This design was run with a modified .lib file in place of the original IHP SG13G2 PDK's. Gate delays, capacitances and power were changed (see the excerpt below), so these are not the results of the original IHP SG13G2. The PDK's .lef, .gds and wire RC files are unchanged.

===== config.mk =====
export PLATFORM = ihp-sg13g2
export DESIGN_NAME = pio_bus_arbiter
export DESIGN_NICKNAME = d
export VERILOG_FILES = /design/src/rtl/pio_bus_pkg.sv /design/src/rtl/pio_rr_select.sv /design/src/rtl/pio_bus_arbiter.sv
export SDC_FILE = /design/constraint.sdc
export NUM_CORES = 1
export LEC_CHECK = 0
export BUFFER_PORTS_ARGS = -buffer_cell sg13g2_buf_1
export CAP_MARGIN = 20
export CORE_MARGIN = 25
export CORE_UTILIZATION = 43
export DETAILED_ROUTE_END_ITERATION = 8
export HOLD_SLACK_MARGIN = 0.03
export LIB_FILES = /design/modified/sg13g2_stdcell_typ_1p20V_25C.lib
export PLACE_DENSITY = 0.78
export RECOVER_POWER = 100
export SYNTH_ARGS = -nofsm -noshare
export SYNTH_HDL_FRONTEND = slang
export SYNTH_SLANG_ARGS = --single-unit

===== constraint.sdc =====
create_clock -name clk -period 1.4 [get_ports clk]
set_input_delay 0.42 -clock clk [delete_from_list [all_inputs] [get_ports clk]]
set_output_delay 0.42 -clock clk [all_outputs]
set_load 0.05 [all_outputs]

===== src/rtl/pio_bus_pkg.sv =====
// pio_bus_pkg: definitions shared by the PIO bus arbiter and the PIO blocks
// that decode the shared register bus.
//   arb_state_t     - arbiter FSM state (ST_IDLE=0, ST_OWNED=1)
//   PIO_ADDR_W/DATA - default register-bus address/data widths
//   next_rr_winner  - rotating-priority search, returns one-hot winner
package pio_bus_pkg;

  typedef enum logic {
    ST_IDLE  = 1'b0,
    ST_OWNED = 1'b1
  } arb_state_t;

  localparam int unsigned PIO_ADDR_W = 8;
  localparam int unsigned PIO_DATA_W = 8;

  // Largest supported requester count; the helper works on this width.
  localparam int unsigned RR_MAX_REQ = 8;

  localparam logic [7:0] BURST_SAT = 8'hFF;

  // Search upward from pointer+1, wrapping modulo num_req; the first set
  // request bit wins. Bits at or above num_req are ignored.
  function automatic logic [RR_MAX_REQ-1:0] next_rr_winner(
    input logic [RR_MAX_REQ-1:0] req,
    input logic [2:0]            pointer,
    input int unsigned           num_req
  );
    logic [RR_MAX_REQ-1:0] win;
    logic [2:0]            idx;
    win = '0;
    for (int unsigned k = 1; k <= RR_MAX_REQ; k++) begin
      if (k <= num_req) begin
        idx = 3'((32'(pointer) + k) % num_req);
        if (win == '0 && req[idx]) begin
          win[idx] = 1'b1;
        end
      end
    end
    return win;
  endfunction

endpackage


===== src/rtl/pio_rr_select.sv =====
// pio_rr_select: combinational rotating-priority encoder.
//   req     in  NUM_REQ  request vector
//   pointer in  PTR_W    index of the last granted requester
//   winner  out NUM_REQ  one-hot winner (0 when req is 0)
module pio_rr_select
  import pio_bus_pkg::*;
#(
  parameter int unsigned NUM_REQ = 2,
  parameter int unsigned PTR_W   = (NUM_REQ > 1) ? $clog2(NUM_REQ) : 1
) (
  input  logic [NUM_REQ-1:0] req,
  input  logic [PTR_W-1:0]   pointer,
  output logic [NUM_REQ-1:0] winner
);

  logic [RR_MAX_REQ-1:0] req_ext;
  logic [RR_MAX_REQ-1:0] win_ext;

  always_comb begin
    req_ext              = '0;
    req_ext[NUM_REQ-1:0] = req;
    win_ext              = next_rr_winner(req_ext, 3'(pointer), NUM_REQ);
    winner               = NUM_REQ'(win_ext);
  end

endmodule


===== src/rtl/pio_bus_arbiter.sv =====
// pio_bus_arbiter: round-robin arbiter sharing one atmega_pio-style register
// bus between NUM_REQ requesters, with burst-length fairness and a registered
// one-cycle ack carrying captured read data.
//
// Ports:
//   clk, rst (sync, active-low)
//   req/req_wr/req_rd [NUM_REQ]      per-requester request and strobes
//   req_addr/req_wdat (packed)       slice i belongs to requester i
//   gnt/ack [NUM_REQ]                registered one-hot grant, ack pulse
//   rdat                             read data captured with ack
//   addr_dat/wr_dat/rd_dat/bus_dat_in  bus towards the PIO blocks
//   bus_dat_out                      combinational read data from PIO
//   timeout                          watchdog revoke pulse
//
// Optional build macro: PIO_ARB_TIMEOUT_EN enables the idle-grant watchdog;
// without it timeout is tied to 0 and a grant is held indefinitely.
module pio_bus_arbiter
  import pio_bus_pkg::*;
#(
  parameter int unsigned NUM_REQ           = 2,
  parameter int unsigned BUS_ADDR_DATA_LEN = PIO_ADDR_W,
  parameter int unsigned BUS_DATA_WIDTH    = PIO_DATA_W,
  parameter int unsigned MAX_BURST         = 4,
  parameter int unsigned TIMEOUT_CYCLES    = 16
) (
  input  logic                                   clk,
  input  logic                                   rst,
  input  logic [NUM_REQ-1:0]                     req,
  input  logic [NUM_REQ*BUS_ADDR_DATA_LEN-1:0]   req_addr,
  input  logic [NUM_REQ-1:0]                     req_wr,
  input  logic [NUM_REQ-1:0]                     req_rd,
  input  logic [NUM_REQ*BUS_DATA_WIDTH-1:0]      req_wdat,
  output logic [NUM_REQ-1:0]                     gnt,
  output logic [NUM_REQ-1:0]                     ack,
  output logic [BUS_DATA_WIDTH-1:0]              rdat,
  output logic [BUS_ADDR_DATA_LEN-1:0]           addr_dat,
  output logic                                   wr_dat,
  output logic                                   rd_dat,
  output logic [BUS_DATA_WIDTH-1:0]              bus_dat_in,
  input  logic [BUS_DATA_WIDTH-1:0]              bus_dat_out,
  output logic                                   timeout
);

  localparam int unsigned PTR_W = (NUM_REQ > 1) ? $clog2(NUM_REQ) : 1;

  arb_state_t          state, state_next;
  logic [PTR_W-1:0]    ptr, win_idx;
  logic [NUM_REQ-1:0]  win;
  logic [7:0]          burst_cnt, burst_next;
  logic                own_req, own_wr, own_rd;
  logic                xfer, others, release_now, to_hit;

  pio_rr_select #(
    .NUM_REQ (NUM_REQ),
    .PTR_W   (PTR_W)
  ) u_rr_select (
    .req     (req),
    .pointer (ptr),
    .winner  (win)
  );

  // Holder signals are picked with the one-hot grant, so nothing is seen
  // while gnt is 0.
  always_comb begin
    own_req    = |(req    & gnt);
    own_wr     = |(req_wr & gnt);
    own_rd     = |(req_rd & gnt);
    xfer       = (state == ST_OWNED) && (own_wr || own_rd);
    others     = |(req & ~gnt);
    burst_next = burst_cnt;
    if (xfer && burst_cnt != BURST_SAT) begin
      burst_next = burst_cnt + 8'd1;
    end
    win_idx = '0;
    for (int unsigned i = 0; i < NUM_REQ; i++) begin
      if (win[i]) begin
        win_idx = PTR_W'(i);
      end
    end
  end

  // Next-state logic
  always_comb begin
    release_now = (state == ST_OWNED) &&
                  (!own_req || to_hit ||
                   (xfer && others && burst_next >= 8'(MAX_BURST)));
    state_next = state;
    case (state)
      ST_IDLE:  if (|req)       state_next = ST_OWNED;
      ST_OWNED: if (release_now) state_next = ST_IDLE;
      default:                  state_next = ST_IDLE;
    endcase
  end

  // State register and registered outputs
  always_ff @(posedge clk) begin
    if (!rst) begin
      state     <= ST_IDLE;
      gnt       <= '0;
      ack       <= '0;
      rdat      <= '0;
      burst_cnt <= '0;
      ptr       <= PTR_W'(NUM_REQ - 1);
    end else begin
      state <= state_next;
      ack   <= '0;
      if (state == ST_IDLE) begin
        if (|req) begin
          gnt       <= win;
          ptr       <= win_idx;
          burst_cnt <= '0;
        end
      end else begin
        burst_cnt <= burst_next;
        if (xfer) begin
          ack  <= gnt;
          rdat <= bus_dat_out;
        end
        if (release_now) begin
          gnt <= '0;
        end
      end
    end
  end

  // Bus outputs: muxed from the holder's slice, forced to 0 in reset/idle.
  // A simultaneous write and read is issued as a write only.
  always_comb begin
    addr_dat   = '0;
    wr_dat     = 1'b0;
    rd_dat     = 1'b0;
    bus_dat_in = '0;
    if (rst && state == ST_OWNED) begin
      for (int unsigned i = 0; i < NUM_REQ; i++) begin
        if (gnt[i]) begin
          addr_dat   = req_addr[i*BUS_ADDR_DATA_LEN +: BUS_ADDR_DATA_LEN];
          bus_dat_in = req_wdat[i*BUS_DATA_WIDTH +: BUS_DATA_WIDTH];
        end
      end
      wr_dat = own_wr;
      rd_dat = own_rd & ~own_wr;
    end
  end

`ifdef PIO_ARB_TIMEOUT_EN
  localparam int unsigned TO_W = $clog2(TIMEOUT_CYCLES + 1);

  logic [TO_W-1:0] to_cnt;
  logic            timeout_q;

  // Fires on the TIMEOUT_CYCLES-th consecutive strobe-less OWNED cycle.
  assign to_hit  = (state == ST_OWNED) && !xfer &&
                   (to_cnt == TO_W'(TIMEOUT_CYCLES - 1));
  assign timeout = timeout_q;

  always_ff @(posedge clk) begin
    if (!rst) begin
      to_cnt    <= '0;
      timeout_q <= 1'b0;
    end else begin
      timeout_q <= to_hit;
      if (state != ST_OWNED || xfer || to_hit) begin
        to_cnt <= '0;
      end else begin
        to_cnt <= to_cnt + 1'b1;
      end
    end
  end
`else
  assign to_hit  = 1'b0;
  assign timeout = 1'b0;
`endif

endmodule


===== ihp-sg13g2_excerpts/config.mk =====
# Excerpt of ihp-sg13g2/config.mk
# A value set with ?= is a default, which the design's own settings replace.
export DONT_USE_CELLS += \
sg13g2_lgcp_1 \
sg13g2_sighold \
sg13g2_slgcp_1 \
sg13g2_dfrbp_2
export CORE_MARGIN ?= 17.5
export PLACE_DENSITY ?= 0.65
export MIN_ROUTING_LAYER    ?= Metal2
export MAX_ROUTING_LAYER    ?= Metal5

===== ihp-sg13g2_excerpts/tech.lef =====
# Excerpt of ihp-sg13g2/lef/sg13g2_tech.lef
LAYER Metal2
  TYPE ROUTING ;
  DIRECTION VERTICAL ;
  PITCH 0.48 ;
  WIDTH 0.20 ;
END Metal2
LAYER Metal3
  TYPE ROUTING ;
  DIRECTION HORIZONTAL ;
  PITCH 0.42 ;
  WIDTH 0.20 ;
END Metal3
LAYER Metal4
  TYPE ROUTING ;
  DIRECTION VERTICAL ;
  PITCH 0.48 ;
  WIDTH 0.20 ;
END Metal4
LAYER Metal5
  TYPE ROUTING ;
  DIRECTION HORIZONTAL ;
  PITCH 0.42 ;
  WIDTH 0.20 ;
END Metal5
# Excerpt of ihp-sg13g2/lef/sg13g2_stdcell.lef
SITE CoreSite
  CLASS CORE ;
  SIZE 0.48 BY 3.78 ;
END CoreSite

===== ihp-sg13g2_excerpts/setRC.tcl =====
# Excerpt of ihp-sg13g2/setRC.tcl
# kohm/um and pF/um, for estimates until the routed wires are extracted.
set_layer_rc -layer Metal2 -resistance 2.53519E-03 -capacitance 1.69121E-04
set_layer_rc -layer Metal3 -resistance 1.54329E-03 -capacitance 1.82832E-04
set_layer_rc -layer Metal4 -resistance 6.31424E-04 -capacitance 1.66454E-04
set_layer_rc -layer Metal5 -resistance 6.84051E-04 -capacitance 8.57431E-05
set_wire_rc -signal -resistance 2.07259E-03 -capacitance 1.73072E-04
set_wire_rc -clock -resistance 2.48603E-03 -capacitance 1.44812E-04

===== ihp-sg13g2_excerpts/modified/cells.lib =====
/* modified .lib: these are not the original PDK's values */
/* An excerpt, not the whole library; the values are the modified ones that the flow read. Cells:
   for some kinds of gate, the type with the most total area after synthesis of the first run. It
   also covers part of the worst setup path after layout of the first run. Delay tables are given
   for some arcs of that path, cut to the rows and columns near its slews and loads. Of an arc's
   conditions, only those that set its delay on the path are kept. The other tables are samples, cut
   to their first index points. Other cells, attributes and tables are omitted. */
/* /design/modified/sg13g2_stdcell_typ_1p20V_25C.lib (modified) */
library (sg13g2_stdcell_typ_1p20V_25C) {
  delay_model : table_lookup;
  capacitive_load_unit (1,pf);
  leakage_power_unit : "1pW";
  time_unit : "1ns";
  voltage_unit : "1V";
  nom_voltage : 1.2;
  power_lut_template (POWER_7x7ds1) {
    variable_1 : input_transition_time;
    variable_2 : total_output_net_capacitance;
  }
  lu_table_template (TIMING_DELAY_7x7ds1) {
    variable_1 : input_net_transition;
    variable_2 : total_output_net_capacitance;
  }
  power_lut_template (passive_POWER_7x1ds1) {
    variable_1 : input_transition_time;
  }
  cell (sg13g2_a22oi_1) {
    area : 10.8486;
    cell_leakage_power : 130.533;
    pin (Y) {
      direction : "output";
      function : "!((A1*A2)+(B1*B2))";
      timing () {
        related_pin : "B1";
        timing_sense : negative_unate;
        timing_type : combinational;
        when : "(A1 * !A2)";
        cell_fall (TIMING_DELAY_7x7ds1) {
          index_1 ("0.0186, 0.0966, 0.174");
          index_2 ("0.001, 0.0234");
          values ( \
            "0.041254, 0.139149", \
            "0.0683276, 0.178264", \
            "0.0847871, 0.211424" \
          );
        }
      }
      internal_power () {
        related_pin : "B2";
        rise_power (POWER_7x7ds1) {
          index_1 ("0.0186, 0.0966, 0.174");
          index_2 ("0.001, 0.0234");
          values ( \
            "0.00208456, 0.0022814", \
            "0.00187124, 0.00209925", \
            "0.00191345, 0.00208361" \
          );
        }
      }
    }
    pin (A1) {
      direction : "input";
      capacitance : 0.00294843;
    }
    pin (A2) {
      direction : "input";
      capacitance : 0.00294091;
    }
    pin (B1) {
      direction : "input";
      capacitance : 0.00288598;
    }
    pin (B2) {
      direction : "input";
      capacitance : 0.00286462;
    }
  }
  cell (sg13g2_and2_1) {
    area : 9.072;
    cell_leakage_power : 214.672;
    pin (X) {
      direction : "output";
      function : "(A*B)";
      timing () {
        related_pin : "A";
        timing_sense : positive_unate;
        timing_type : combinational;
        cell_rise (TIMING_DELAY_7x7ds1) {
          index_1 ("0.0186, 0.0966, 0.174");
          index_2 ("0.001, 0.0234");
          values ( \
            "0.0848608, 0.172905", \
            "0.126064, 0.215354", \
            "0.153102, 0.24345" \
          );
        }
      }
    }
    pin (A) {
      direction : "input";
      capacitance : 0.00180522;
    }
    pin (B) {
      direction : "input";
      capacitance : 0.00180065;
    }
  }
  cell (sg13g2_buf_1) {
    area : 7.2576;
    cell_leakage_power : 86.0473;
    pin (X) {
      direction : "output";
      function : "A";
    }
    pin (A) {
      direction : "input";
      capacitance : 0.00199178;
    }
  }
  cell (sg13g2_buf_8) {
    area : 23.5872;
    pin (X) {
      direction : "output";
      function : "A";
      timing () {
        related_pin : "A";
        timing_sense : positive_unate;
        timing_type : combinational;
        cell_rise (TIMING_DELAY_7x7ds1) {
          index_1 ("0.0186, 0.0966, 0.174");
          index_2 ("0.001, 0.1872");
          values ( \
            "0.0525182, 0.120988", \
            "0.0880578, 0.157633", \
            "0.111179, 0.182601" \
          );
        }
        cell_fall (TIMING_DELAY_7x7ds1) {
          index_1 ("0.0186, 0.0966");
          index_2 ("0.001, 0.1872, 0.312");
          values ( \
            "0.0592584, 0.120869, 0.154444", \
            "0.0941861, 0.156934, 0.190565" \
          );
        }
      }
    }
    pin (A) {
      direction : "input";
      capacitance : 0.00753789;
    }
  }
  cell (sg13g2_dfrbpq_1) {
    area : 48.9888;
    cell_leakage_power : 449.254;
    pin (Q) {
      direction : "output";
      function : "IQ";
    }
    pin (CLK) {
      direction : "input";
      capacitance : 0.00204956;
      internal_power () {
        rise_power (passive_POWER_7x1ds1) {
          index_1 ("0.0186, 0.0966");
          values ( \
            "0.00574434, 0.00554346" \
          );
        }
      }
    }
    pin (D) {
      direction : "input";
      capacitance : 0.00105052;
    }
    pin (RESET_B) {
      direction : "input";
      capacitance : 0.00376413;
    }
    ff (IQ,IQN) {
      clear : "RESET_B'";
      clocked_on : "CLK";
      next_state : "D";
    }
  }
  cell (sg13g2_dfrbpq_2) {
    area : 50.8032;
    pin (Q) {
      direction : "output";
      function : "IQ";
      timing () {
        related_pin : "CLK";
        timing_sense : non_unate;
        timing_type : rising_edge;
        cell_fall (TIMING_DELAY_7x7ds1) {
          index_1 ("0.0186, 0.0966");
          index_2 ("0.001, 0.0468");
          values ( \
            "0.223507, 0.307086", \
            "0.27386, 0.357343" \
          );
        }
      }
    }
    pin (CLK) {
      direction : "input";
      capacitance : 0.0020565;
    }
    pin (D) {
      direction : "input";
      capacitance : 0.00105323;
    }
    pin (RESET_B) {
      direction : "input";
      capacitance : 0.00379673;
    }
    ff (IQ,IQN) {
      clear : "RESET_B'";
      clocked_on : "CLK";
      next_state : "D";
    }
  }
  cell (sg13g2_inv_1) {
    area : 5.4432;
    cell_leakage_power : 48.5125;
    pin (Y) {
      direction : "output";
      function : "!(A)";
      timing () {
        related_pin : "A";
        timing_sense : negative_unate;
        timing_type : combinational;
        cell_rise (TIMING_DELAY_7x7ds1) {
          index_1 ("0.0186, 0.0966");
          index_2 ("0.001, 0.0234");
          values ( \
            "0.0183026, 0.0755582", \
            "0.0354517, 0.113367" \
          );
        }
      }
    }
    pin (A) {
      direction : "input";
      capacitance : 0.0026954;
    }
  }
  cell (sg13g2_nand2_1) {
    area : 7.2576;
    cell_leakage_power : 87.7452;
    pin (Y) {
      direction : "output";
      function : "!(A*B)";
      timing () {
        related_pin : "A";
        timing_sense : negative_unate;
        timing_type : combinational;
        cell_rise (TIMING_DELAY_7x7ds1) {
          index_1 ("0.0186, 0.0966");
          index_2 ("0.001, 0.0234");
          values ( \
            "0.0320324, 0.122473", \
            "0.0616249, 0.182613" \
          );
        }
      }
      internal_power () {
        related_pin : "B";
        rise_power (POWER_7x7ds1) {
          index_1 ("0.0186, 0.0966, 0.174");
          index_2 ("0.001, 0.0234");
          values ( \
            "0.00132352, 0.00142363", \
            "0.00122002, 0.00133127", \
            "0.00129895, 0.00128942" \
          );
        }
      }
    }
    pin (A) {
      direction : "input";
      capacitance : 0.00305909;
    }
    pin (B) {
      direction : "input";
      capacitance : 0.00315681;
    }
  }
  cell (sg13g2_nor2_1) {
    area : 7.2576;
    cell_leakage_power : 75.4604;
    pin (Y) {
      direction : "output";
      function : "!(A+B)";
    }
    pin (A) {
      direction : "input";
      capacitance : 0.00218929;
    }
    pin (B) {
      direction : "input";
      capacitance : 0.00210172;
    }
  }
  cell (sg13g2_nor2_2) {
    area : 10.8864;
    pin (Y) {
      direction : "output";
      function : "!(A+B)";
      timing () {
        related_pin : "A";
        timing_sense : negative_unate;
        timing_type : combinational;
        cell_rise (TIMING_DELAY_7x7ds1) {
          index_1 ("0.0186, 0.0966");
          index_2 ("0.001, 0.0234");
          values ( \
            "0.0323036, 0.0870865", \
            "0.051437, 0.112256" \
          );
        }
      }
      timing () {
        related_pin : "B";
        timing_sense : negative_unate;
        timing_type : combinational;
        cell_rise (TIMING_DELAY_7x7ds1) {
          index_1 ("0.0186, 0.0966");
          index_2 ("0.001, 0.0234");
          values ( \
            "0.0254699, 0.0814401", \
            "0.0422996, 0.109258" \
          );
        }
      }
    }
    pin (A) {
      direction : "input";
      capacitance : 0.00417839;
    }
    pin (B) {
      direction : "input";
      capacitance : 0.00403511;
    }
  }
  cell (sg13g2_o21ai_1) {
    area : 9.072;
    cell_leakage_power : 97.5128;
    pin (Y) {
      direction : "output";
      function : "!((A1+A2)*B1)";
      timing () {
        related_pin : "A1";
        timing_sense : negative_unate;
        timing_type : combinational;
        cell_rise (TIMING_DELAY_7x7ds1) {
          index_1 ("0.0186, 0.0966");
          index_2 ("0.001, 0.0234");
          values ( \
            "0.0534732, 0.178902", \
            "0.0762786, 0.204826" \
          );
        }
      }
    }
    pin (A1) {
      direction : "input";
      capacitance : 0.00256238;
    }
    pin (A2) {
      direction : "input";
      capacitance : 0.00253886;
    }
    pin (B1) {
      direction : "input";
      capacitance : 0.00243932;
    }
  }
  cell (sg13g2_or3_1) {
    area : 12.7008;
    cell_leakage_power : 91.4423;
    pin (X) {
      direction : "output";
      function : "(A+B+C)";
      timing () {
        related_pin : "A";
        timing_sense : positive_unate;
        timing_type : combinational;
        cell_rise (TIMING_DELAY_7x7ds1) {
          index_1 ("0.0186, 0.0966");
          index_2 ("0.001, 0.0234, 0.039");
          values ( \
            "0.0826322, 0.169212, 0.225161", \
            "0.134966, 0.222051, 0.277948" \
          );
        }
      }
    }
    pin (A) {
      direction : "input";
      capacitance : 0.00249046;
    }
    pin (B) {
      direction : "input";
      capacitance : 0.00242652;
    }
    pin (C) {
      direction : "input";
      capacitance : 0.00230696;
    }
  }
  cell (sg13g2_tiehi) {
    area : 7.2576;
    cell_leakage_power : 92.9058;
    pin (L_HI) {
      direction : "output";
      function : "1";
    }
  }
}

(results with the modified .lib)
Cells and area after synthesis of the first run, for the excerpt's cell types
cells by type
  cell                           count  area (sq um)
  dfrbpq_1                       22     1,077.8
  a22oi_1                        20     217.0
  nand2_1                        28     203.2
  nor2_1                         22     159.7
  o21ai_1                        7      63.5
  buf_1                          7      50.8
  or3_1                          4      50.8
  inv_1                          7      38.1
  and2_1                         4      36.3
  buf_8                          1      23.6
  tiehi                          1      7.3
  types not in the excerpt (18)  55     569.7
  total                          178    2,497.7

Cell delays on the worst setup path of the routed design of the first run
With extracted wires. A load is pins plus wire; the timer also models wire resistance, so a delay can differ from the table's value at that load.

start of the path
  path type = flip-flop to output port
  clock arrival at the launching flip-flop = 0.1723 ns

arcs
  cell      arc     edge in and out  wire delay to the input (ns)  input slew (ns)  fanout  load capacitance (pF)  arc delay (ns)  output arrival (ns)
  dfrbpq_2  CLK->Q  rise->fall       0.0000                        0.0350           5       0.0242                 0.2762          0.4486
  buf_8     A->X    fall->fall       0.0004                        0.0665           5       0.0228                 0.0880          0.5369
  nor2_2    B->Y    fall->rise       0.0000                        0.0238           2       0.0174                 0.0680          0.6050
  buf_8     A->X    rise->rise       0.0001                        0.0716           8       0.0338                 0.0888          0.6939
  a22oi_1   B1->Y   rise->fall       0.0003                        0.0297           1       0.0102                 0.0862          0.7803
  nor2_2    A->Y    fall->rise       0.0002                        0.0918           1       0.0082                 0.0697          0.8502
  buf_8     A->X    rise->rise       0.0000                        0.0486           1       0.0549                 0.0856          0.9358

at the end point
  arrival time = 0.9370 ns
  required time = 0.9800 ns
  slack = 0.0430 ns

(results with the modified .lib)
==> flow_summary.yaml, run 1 <==
floorplan:
  nWellTaps: 0
  dieWidth_um: 126.2
  dieHeight_um: 126.2
  rows: 19
  start_util_pct: 46.16
  design.core.area_mm2: 0.005412
  die_area_mm2: 0.01593
  top_level_ports: 79
synth:
  synth_comb_area_leader: "simple AND/OR/NAND/NOR gates"
  synth_seq_area_share_pct: 43.15
  syn_area_per_cell_um2: 14.04
  synth.area.top_cells: "dfrbpq_1 43%, a22oi_1 8.7%, nand2_1 8.1%, nor2_1 6.4%, a21oi_1 4.7%"
  synth_xor_xnor_area_share_pct: 0
  synth.distinct_cells: 29
  syn-cell-area_mm2: 0.002498
  synth_top_area_cell: "dfrbpq_1"
  yosys_warnings: 1
  synthSimpleGateAreaFrac_pct: 31.60
  synth_mux_area_share_pct: 0
  synth-compound-area-share_pct: 18.13
  ys_ff_latch: 22
  postSynthCellCount: 178
  synth_top_area_share_pct: 43.15
worst_setup_path:
  r2r_start: "burst_cnt[4]"
  crit_start: "gnt[1]"
  critical_path_arrival_ns: 0.94
  start_kind: "register"
  rrSetupSlack_ns: 0.06
  reg2regPathDepth: 5
  end_kind: "output pin"
  worstPathMaxFanout: 8
  required_ns: 0.98
  crit-reg2reg-capture: "burst_cnt[6]"
  critPathKind: "register to output pin"
route:
  routedWlPerCell_um: 24.30
  drc: 0
  drt-total-wl_um: 7461
  drt-pass1-iter-count: 4
  first_iter_violations: 105
  ant_nets: 0
  vias: 1654
  avgViaCountPerCell: 5.388
global_routing:
  grt_usage_pct: 6.178
  antenna_found_initial: 0
  grt_max_degree: 9
  gr-total-overflow: 0
  grt_pass1_wl_um: 10810
  grt_pass1_vias: 1665
clock_network:
  clkTransAtPathRegs_ns: 0.03
  cts-buffers-inserted: 5
  cts_max_level: 2
  cts_root_buf: "buf_4"
  cts_sinks: 22
  clock_latency_ns: 0.18
  clockBufferDepth: 2
  cts_tree: "built"
power_and_ir_drop:
  p_leak_uw: 0.1570
  peakVddDrop_v: 0.004646
  p_per_area_mw_per_mm2: 228.9
layout:
  nFillCells: 262
  drive_above_1_share_pct: 20.52
  layout_commonest_cell: "buf_1"
  final_nets: 354
  area.growth.synth_to_final_pct: 55.99
  multi_input_area_mm2: 0.001337
  finalInstanceArea_mm2: 0.003897
  final_cell_mix: "85 x buf_1, 27 x nand2_1, 22 x tiehi"
  regArea_mm2: 0.001083
  n_antenna_cell: 0
timing:
  finalSetupViolCount: 0
  finClkSkew_ns: 0.003981
  clock.fmax_mhz: 736.9
  layout_min_cycle_time_ns: 1.357
  maxSlewHeadroom_pct: 90.56
  hold_viol: 0
  timing.hold.ws_ns: 0.3882
  timing.final.ws_setup_ns: 0.04297
  drv_slew: 0
  setup_tns_ns: 0
  fin_crit_sh_pct: 96.93
  fanout_violations: 0
  worst_slew_pin_slew_ns: 0.2367
job:
  maxCapViolCount: 0
placed_design:
  dpl_cell_area_mm2: 0.003634
  dp_hpwl_um: 6162
  preCtsSetupSlack_ns: -0.05342
  portBuffers: 77
  globalplace.congestion: 0.6235
status:
  status: "finished clean"
worst_hold_path:
  whs_path_depth: 2
  hp-class: "register to register"
  min_to: "rdat[0]"
  min-delay-start: "rdat[0]"
-- layout make-up --
class | instances | share of cell area (%)
inverters | 8 | 1.210
clock buffers | 8 | 2.514
flip-flops and latches | 22 | 27.79
multi-input cells | 135 | 34.31
tie cells | 23 | 4.283
repair buffers | 111 | 29.89
-- layer usage --
metal | vias to the layer above | routed length, um | global-route usage [%]
Metal2 | 751 | 3565 | 13.85
Metal1 | 880 | - | -
Metal4 | 0 | 99 | 0.1757
Metal3 | 23 | 3797 | 10.98
Metal5 | - | 0 | 0
-- logic make-up (layout without fill, tap and decap cells) --
kind of cell    Yosys count  in the layout
simple gates             91             91
compound gates           44             44
flops                    22             22
buf+inv                  19            127
other cells               2             23
-- cells in the mapped netlist --
library cell   n
or3_2          1
nand4_1        3
and4_1         1
buf_8          1
nor3_1         3
tiehi          1
buf_1          7
or3_1          4
nor4_1         3
and2_1         4
and2_2         1
nor2_1        22
buf_4          3
a21o_1         2
inv_2          1
or2_1          3
a22oi_1       20
o21ai_1        7
nand2b_1       4
tielo          1
dfrbpq_1      22
nand3b_1       1
inv_1          7
a21oi_1       13
nand3_1       11
nand2_1       28
or4_2          1
or4_1          1
a221oi_1       2
-- sequential cells by signal, indices dropped and copies added (netlist names) --
signal	cells
burst_cnt	8
rdat	8
ack	2
gnt	2
ptr	1
state	1
-- how the worst max path moves through the flow --
stage	endpoint	cells past startpoint	slack [ns]
after global placement	burst_cnt[1]	7	0.001
final	addr_dat[1]	6	0.04
after CTS	bus_dat_in[1]	4	-0.003
after detailed placement	burst_cnt[0]	7	-0.05
after global routing	bus_dat_in[0]	6	-0.03
after floorplan	burst_cnt[6]	6	0.04
-- power by group --
group / total, uW / internal, uW / switching [uW]
Sequential: 461 / 453 / 8.22
Combinational: 199 / 64.1 / 135
Clock: 232 / 111 / 121
-- stage by stage --
step	instances	util [%]	total power, uW
after floorplan	199	-	574.0
after global placement	291	67.15	640.6
after detailed placement	291	67.15	645.0
after CTS	299	69.19	880.3
after global routing	307	72.01	946.3
final	307	72.01	892.2
-- worst max-delay path, cell delays in order (launching register included) --
cell and delay (ns):
dfrbpq_2 0.28, buf_8 0.09, nor2_2 0.07, buf_8 0.09, a22oi_1 0.09, nor2_2 0.07, buf_8 0.09
-- repair_timing --
action	in CTS	in global routing
endpoints found under the setup margin	16	21
setup buffers	0	8
gates resized for setup	5	17
hold buffers	0	0
pin swaps	0	4
(Power assumes the default switching activity.)
==> run 2: changes to the inputs <==
Settings changed: CAP_MARGIN 20 to 5, SETUP_SLACK_MARGIN set to 0.5.
(results with the modified .lib)
==> run 2 against run 1 <==
- clock power about the same
- clock skew up 0.0016 ns
- flip-flop and latch count unchanged
- the flow now finishes with violations (setup timing)
- worst hold slack better by 0.058 ns
- critical path depth up 1
- global-route usage up 2.2 points
- die area unchanged
- first-iteration DRC count rose to 3.0 times the previous value
- via count up 40%
- setup slack worse by 0.062 ns
- utilization up 21 points
- sequential power about the same
==> flow_summary.yaml, run 2 (synthesis results as in run 1) <==
timing:
  clock.fmax_mhz: 704.8
  hold_viol: 0
  fin_crit_sh_pct: 101.3
  finalSetupViolCount: 1
  maxSlewHeadroom_pct: 92.44
  finClkSkew_ns: 0.005567
  setup_tns_ns: -0.01889
  timing.hold.ws_ns: 0.4464
  fanout_violations: 0
  drv_slew: 0
  worst_slew_pin_slew_ns: 0.1897
  layout_min_cycle_time_ns: 1.419
  grt_setup_unrepaired: "yes"
  timing.final.ws_setup_ns: -0.01889
worst_setup_path:
  reg2regPathDepth: 7
  start_kind: "register"
  crit-reg2reg-capture: "burst_cnt[7]"
  critical_path_arrival_ns: 1.45
  rrSetupSlack_ns: -0.02
  end_kind: "register"
  r2r_start: "burst_cnt[3]"
  critPathKind: "register to register"
  worstPathMaxFanout: 4
  required_ns: 1.43
placed_design:
  dp_hpwl_um: 6164
  dpl_cell_area_mm2: 0.003665
  preCtsSetupSlack_ns: -0.02495
  globalplace.congestion: 0.6389
  portBuffers: 77
route:
  drc: 0
  drt-total-wl_um: 12490
  first_iter_violations: 310
  drt-pass1-iter-count: 4
  routedWlPerCell_um: 35.79
  vias: 2320
  avgViaCountPerCell: 6.648
  ant_nets: 0
job:
  maxCapViolCount: 0
layout:
  final_nets: 397
  layout_commonest_cell: "buf_1"
  nFillCells: 110
  multi_input_area_mm2: 0.001470
  regArea_mm2: 0.001098
  final_cell_mix: "87 x buf_1, 41 x buf_8, 22 x tiehi"
  utilization_pct: 92.69
  n_antenna_cell: 0
  finalInstanceArea_mm2: 0.005017
  drive_above_1_share_pct: 40.69
  top_regs: "burst_cnt x8, rdat x8"
  area.growth.synth_to_final_pct: 100.8
floorplan:
  nWellTaps: 0
  dieHeight_um: 126.2
  die_area_mm2: 0.01593
  rows: 19
  start_util_pct: 46.16
  dieWidth_um: 126.2
  design.core.area_mm2: 0.005412
  top_level_ports: 79
global_routing:
  antenna_found_initial: 0
  grt_pass1_vias: 1926
  gr-total-overflow: 0
  grt_usage_pct: 8.360
  grt_max_degree: 9
  grt_pass1_wl_um: 14460
clock_network:
  cts_max_level: 2
  clkTransAtPathRegs_ns: 0.04
  cts_tree: "built"
  cts-buffers-inserted: 5
  clock_latency_ns: 0.18
  cts_root_buf: "buf_4"
  cts_sinks: 22
  clockBufferDepth: 2
power_and_ir_drop:
  p_per_area_mw_per_mm2: 203.9
  intPower_uw: 690.5
  peakVddDrop_v: 0.003076
  p_switching_uw: 332.2
  seqPwrFrac_pct: 45.4
  power_frac_clock_pct: 22.9
  p_leak_uw: 0.08899
  power_frac_comb_pct: 31.7
  swShare_pct: 32.48
worst_hold_path:
  min_to: "rdat[4]"
  min-delay-start: "bus_dat_out[4]"
  whs_path_depth: 3
  hp-class: "input port to register"
status:
  status: "complete, but fails checks"
  violations: "setup timing"
## run 2: layer usage
layer / share of wire [%] / global-route usage, % / vias to the layer above / wire [um]
Metal3: 43 / 13.14 / 230 / 5384
Metal1: - / - / 964 / -
Metal2: 42 / 20.91 / 1106 / 5221
Metal4: 14 / 0.3222 / 20 / 1794
Metal5: 0.72 / 0 / - / 90
## run 2: critical path, stage by stage (launching register included)
cell and delay (ns):
dfrbpq_1 0.26, nand4_1 0.16, buf_2 0.11, nand2b_1 0.14
or3_2 0.29, buf_1 0.09, o21ai_1 0.09, and2_1 0.13
## run 2: how the worst max path moves through the flow
stage                       startpoint            to  slack [ns]  depth (start not counted)
final                     burst_cnt[3]  burst_cnt[7]       -0.02                          7
after global routing             state  burst_cnt[4]       -0.11                          7
after CTS                 burst_cnt[1]  burst_cnt[6]        0.09                          5
after detailed placement     req_wr[0]       rdat[3]       -0.02                          7
after global placement       req_wr[0]  burst_cnt[1]        0.01                          7
after floorplan                 gnt[0]  burst_cnt[6]        0.06                          6
## run 2: power by group through the flow
stage	sequential (uW)	clock [uW]	combinational [uW]
2_1_floorplan	481	0	99.6
3_3_place_gp	464	0	177
3_5_place_dp	465	0	181
4_1_cts	461	228	255
5_1_grt	464	267	342
6_report	464	234	325
## run 2: through the flow
step	instances	total power, uW
CTS	331	943.7
floorplan	199	580.9
detailed placement	291	645.9
finish	349	1023
global placement	291	641.4
global route	349	1073
## run 2: cell type report
class	instances	share of cell area [%]
tie cells	23	3.327
flip-flops and latches	22	21.88
inverters	8	1.230
repair buffers	154	42.46
multi-input cells	135	29.29
clock buffers	7	1.808
## run 2: timing repair
action,4_1_cts,5_1_grt
hold buffers,0,0
setup endpoints to repair,52,52
pin swaps,30,47
gates cloned,0,0
setup buffers,33,18
gates resized for setup,107,39
==> run 3: changes to the inputs <==
Settings changed: PLACE_DENSITY 0.78 to not set, PLACE_DENSITY_LB_ADDON set to 0.08, SETUP_SLACK_MARGIN 0.5 to 0.2.
(results with the modified .lib)
==> run 3 against run 2 <==
- the flow still finishes with violations (setup timing)
- first-iteration DRC count decreased by 66%
- clock power hardly changed
- global-route usage shrank 1.2 points
- combinational power shrank 23%
- setup slack got worse by 0.015 ns
- count of clock-buffer cells in the layout rose by 1
- register-to-register slack got worse by 0.02 ns
- die area did not move
- non-clock buffer count down 12
==> flow_summary.yaml, run 3 (synthesis results as in run 1) <==
floorplan:
  rows: 19
  design.core.area_mm2: 0.005412
  die_area_mm2: 0.01593
  top_level_ports: 79
  nWellTaps: 0
  dieHeight_um: 126.2
  start_util_pct: 46.16
  dieWidth_um: 126.2
route:
  drt-total-wl_um: 8666
  drc: 0
  drt-pass1-iter-count: 4
  avgViaCountPerCell: 5.491
  routedWlPerCell_um: 25.64
  ant_nets: 0
  first_iter_violations: 104
  vias: 1856
clock_network:
  cts-buffers-inserted: 5
  clkTransAtPathRegs_ns: 0.04
  cts_hold_buf: 0
  cts_tree: "built"
  clock_latency_ns: 0.17
  cts_sinks: 22
  cts_max_level: 2
  cts_root_buf: "buf_4"
  clockBufferDepth: 2
job:
  maxCapViolCount: 0
worst_hold_path:
  hp-class: "register to register"
  min-delay-start: "rdat[6]"
placed_design:
  portBuffers: 77
  globalplace.congestion: 0.6318
  dpl.cell_count: 294
  dp_hpwl_um: 6352
  dpl_cell_area_mm2: 0.003692
timing:
  drv_slew: 0
  finClkSkew_ns: 0.004140
  grt_setup_unrepaired: "yes"
  layout_min_cycle_time_ns: 1.434
  hold_viol: 0
  fanout_violations: 0
  clock.fmax_mhz: 697.2
  finalSetupViolCount: 3
  timing.final.ws_setup_ns: -0.03438
  worst_slew_pin_slew_ns: 0.2235
  fin_crit_sh_pct: 102.5
  maxSlewHeadroom_pct: 91.09
layout:
  area.growth.synth_to_final_pct: 78.87
  final_cell_mix: "94 x buf_1, 27 x buf_8, 22 x tiehi"
  top_regs: "burst_cnt x8, rdat x8"
  instances_no_fill: 338
  utilization_pct: 82.57
  layout_commonest_cell: "buf_1"
  n_antenna_cell: 0
  finalInstanceArea_mm2: 0.004469
  drive_above_1_share_pct: 31.66
  final_nets: 385
  nFillCells: 228
worst_setup_path:
  critical_path_arrival_ns: 1.45
  slowest_delay_ns: 0.29
  start_kind: "register"
  r2r_start: "burst_cnt[4]"
  slowest_stage: "or3_2"
  worstPathMaxFanout: 5
  critPathKind: "register to register"
  required_ns: 1.41
  end_kind: "register"
  crit_path_cell_trace: "nand4_1 -> nand2b_1 -> or3_2 -> or4_1 -> o21ai_1"
  crit_start: "burst_cnt[4]"
global_routing:
  grt_usage_pct: 7.116
  grt_pass1_wl_um: 12410
  antenna_found_initial: 0
  gr-total-overflow: 0
  grt_pass1_vias: 1852
  grt_max_degree: 9
power_and_ir_drop:
  p_per_area_mw_per_mm2: 211.2
  p_leak_uw: 0.1059
  peakVddDrop_v: 0.002988
status:
  status: "complete, but fails checks"
  violations: "setup timing"
==> run 3: cell types whose count changed in the layout (fill, tap and decap cells not counted), sizes merged <==
cell  previous run  this run
buf            161       150
==> run 3: final timing paths <==
check / end / slack (ns) / cells past startpoint
worst max-delay path: burst_cnt[6] / -0.03 / 5
worst min-delay path: rdat[6] / 0.40 / 2
worst max register to register: burst_cnt[6] / -0.03 / 5
worst min register to register: rdat[6] / 0.40 / 2
==> run 3: layout make-up <==
type	count	area, um^2	area share [%]
inverters	8	47.17	1.056
multi-input cells	135	1439	32.20
repair buffers	142	1637	36.62
clock buffers	8	97.98	2.192
tie cells	23	166.9	3.735
flip-flops and latches	22	1081	24.20
==> run 3: through the flow <==
stage / setup WS, ns / hold slack (ns) / total power, uW / TNS (ns)
floorplan: 0.05818 / 0.3829 / 580.9 / 0
global placement: -0.006441 / 0.3730 / 645.1 / -0.007485
detailed placement: -0.01702 / 0.3801 / 648.7 / -0.02134
CTS: 0.1016 / 0.3949 / 923.6 / 0
global route: -0.09035 / 0.4228 / 1003 / -0.8131
finish: -0.03438 / 0.3988 / 943.7 / -0.08321
==> run 3: repair_timing <==
action / 4_1_cts / 5_1_grt
setup buffers: 26 / 10
endpoints found under the hold margin: 0 / 0
resized for setup: 35 / 48
endpoints found under the setup margin: 30 / 39
pin swaps: 25 / 42
==> run 3: critical path: cells and delay by family, from the launching register on <==
kind	cells	cell delay [ns]
AND/OR/NAND/NOR	4	0.97
AO/OA/AOI/OAI	1	0.03
flip-flops	1	0.26
==> run 3: routing by layer <==
layer	wire [um]	vias to the layer above	GRT usage [%]	part of all wire (%)
Metal1	-	943	-	-
Metal2	4447	862	16.61	51
Metal3	4014	46	12.29	46
Metal4	186	5	0.02929	2.1
Metal5	18	-	0	0.21
==> run 3: where the power goes <==
part | switching [uW] | total [uW] | internal, uW
sequential | 7.01 | 459 | 452
clock | 123 | 235 | 111
combinational | 156 | 250 | 93.4
total | 287 | 944 | 657
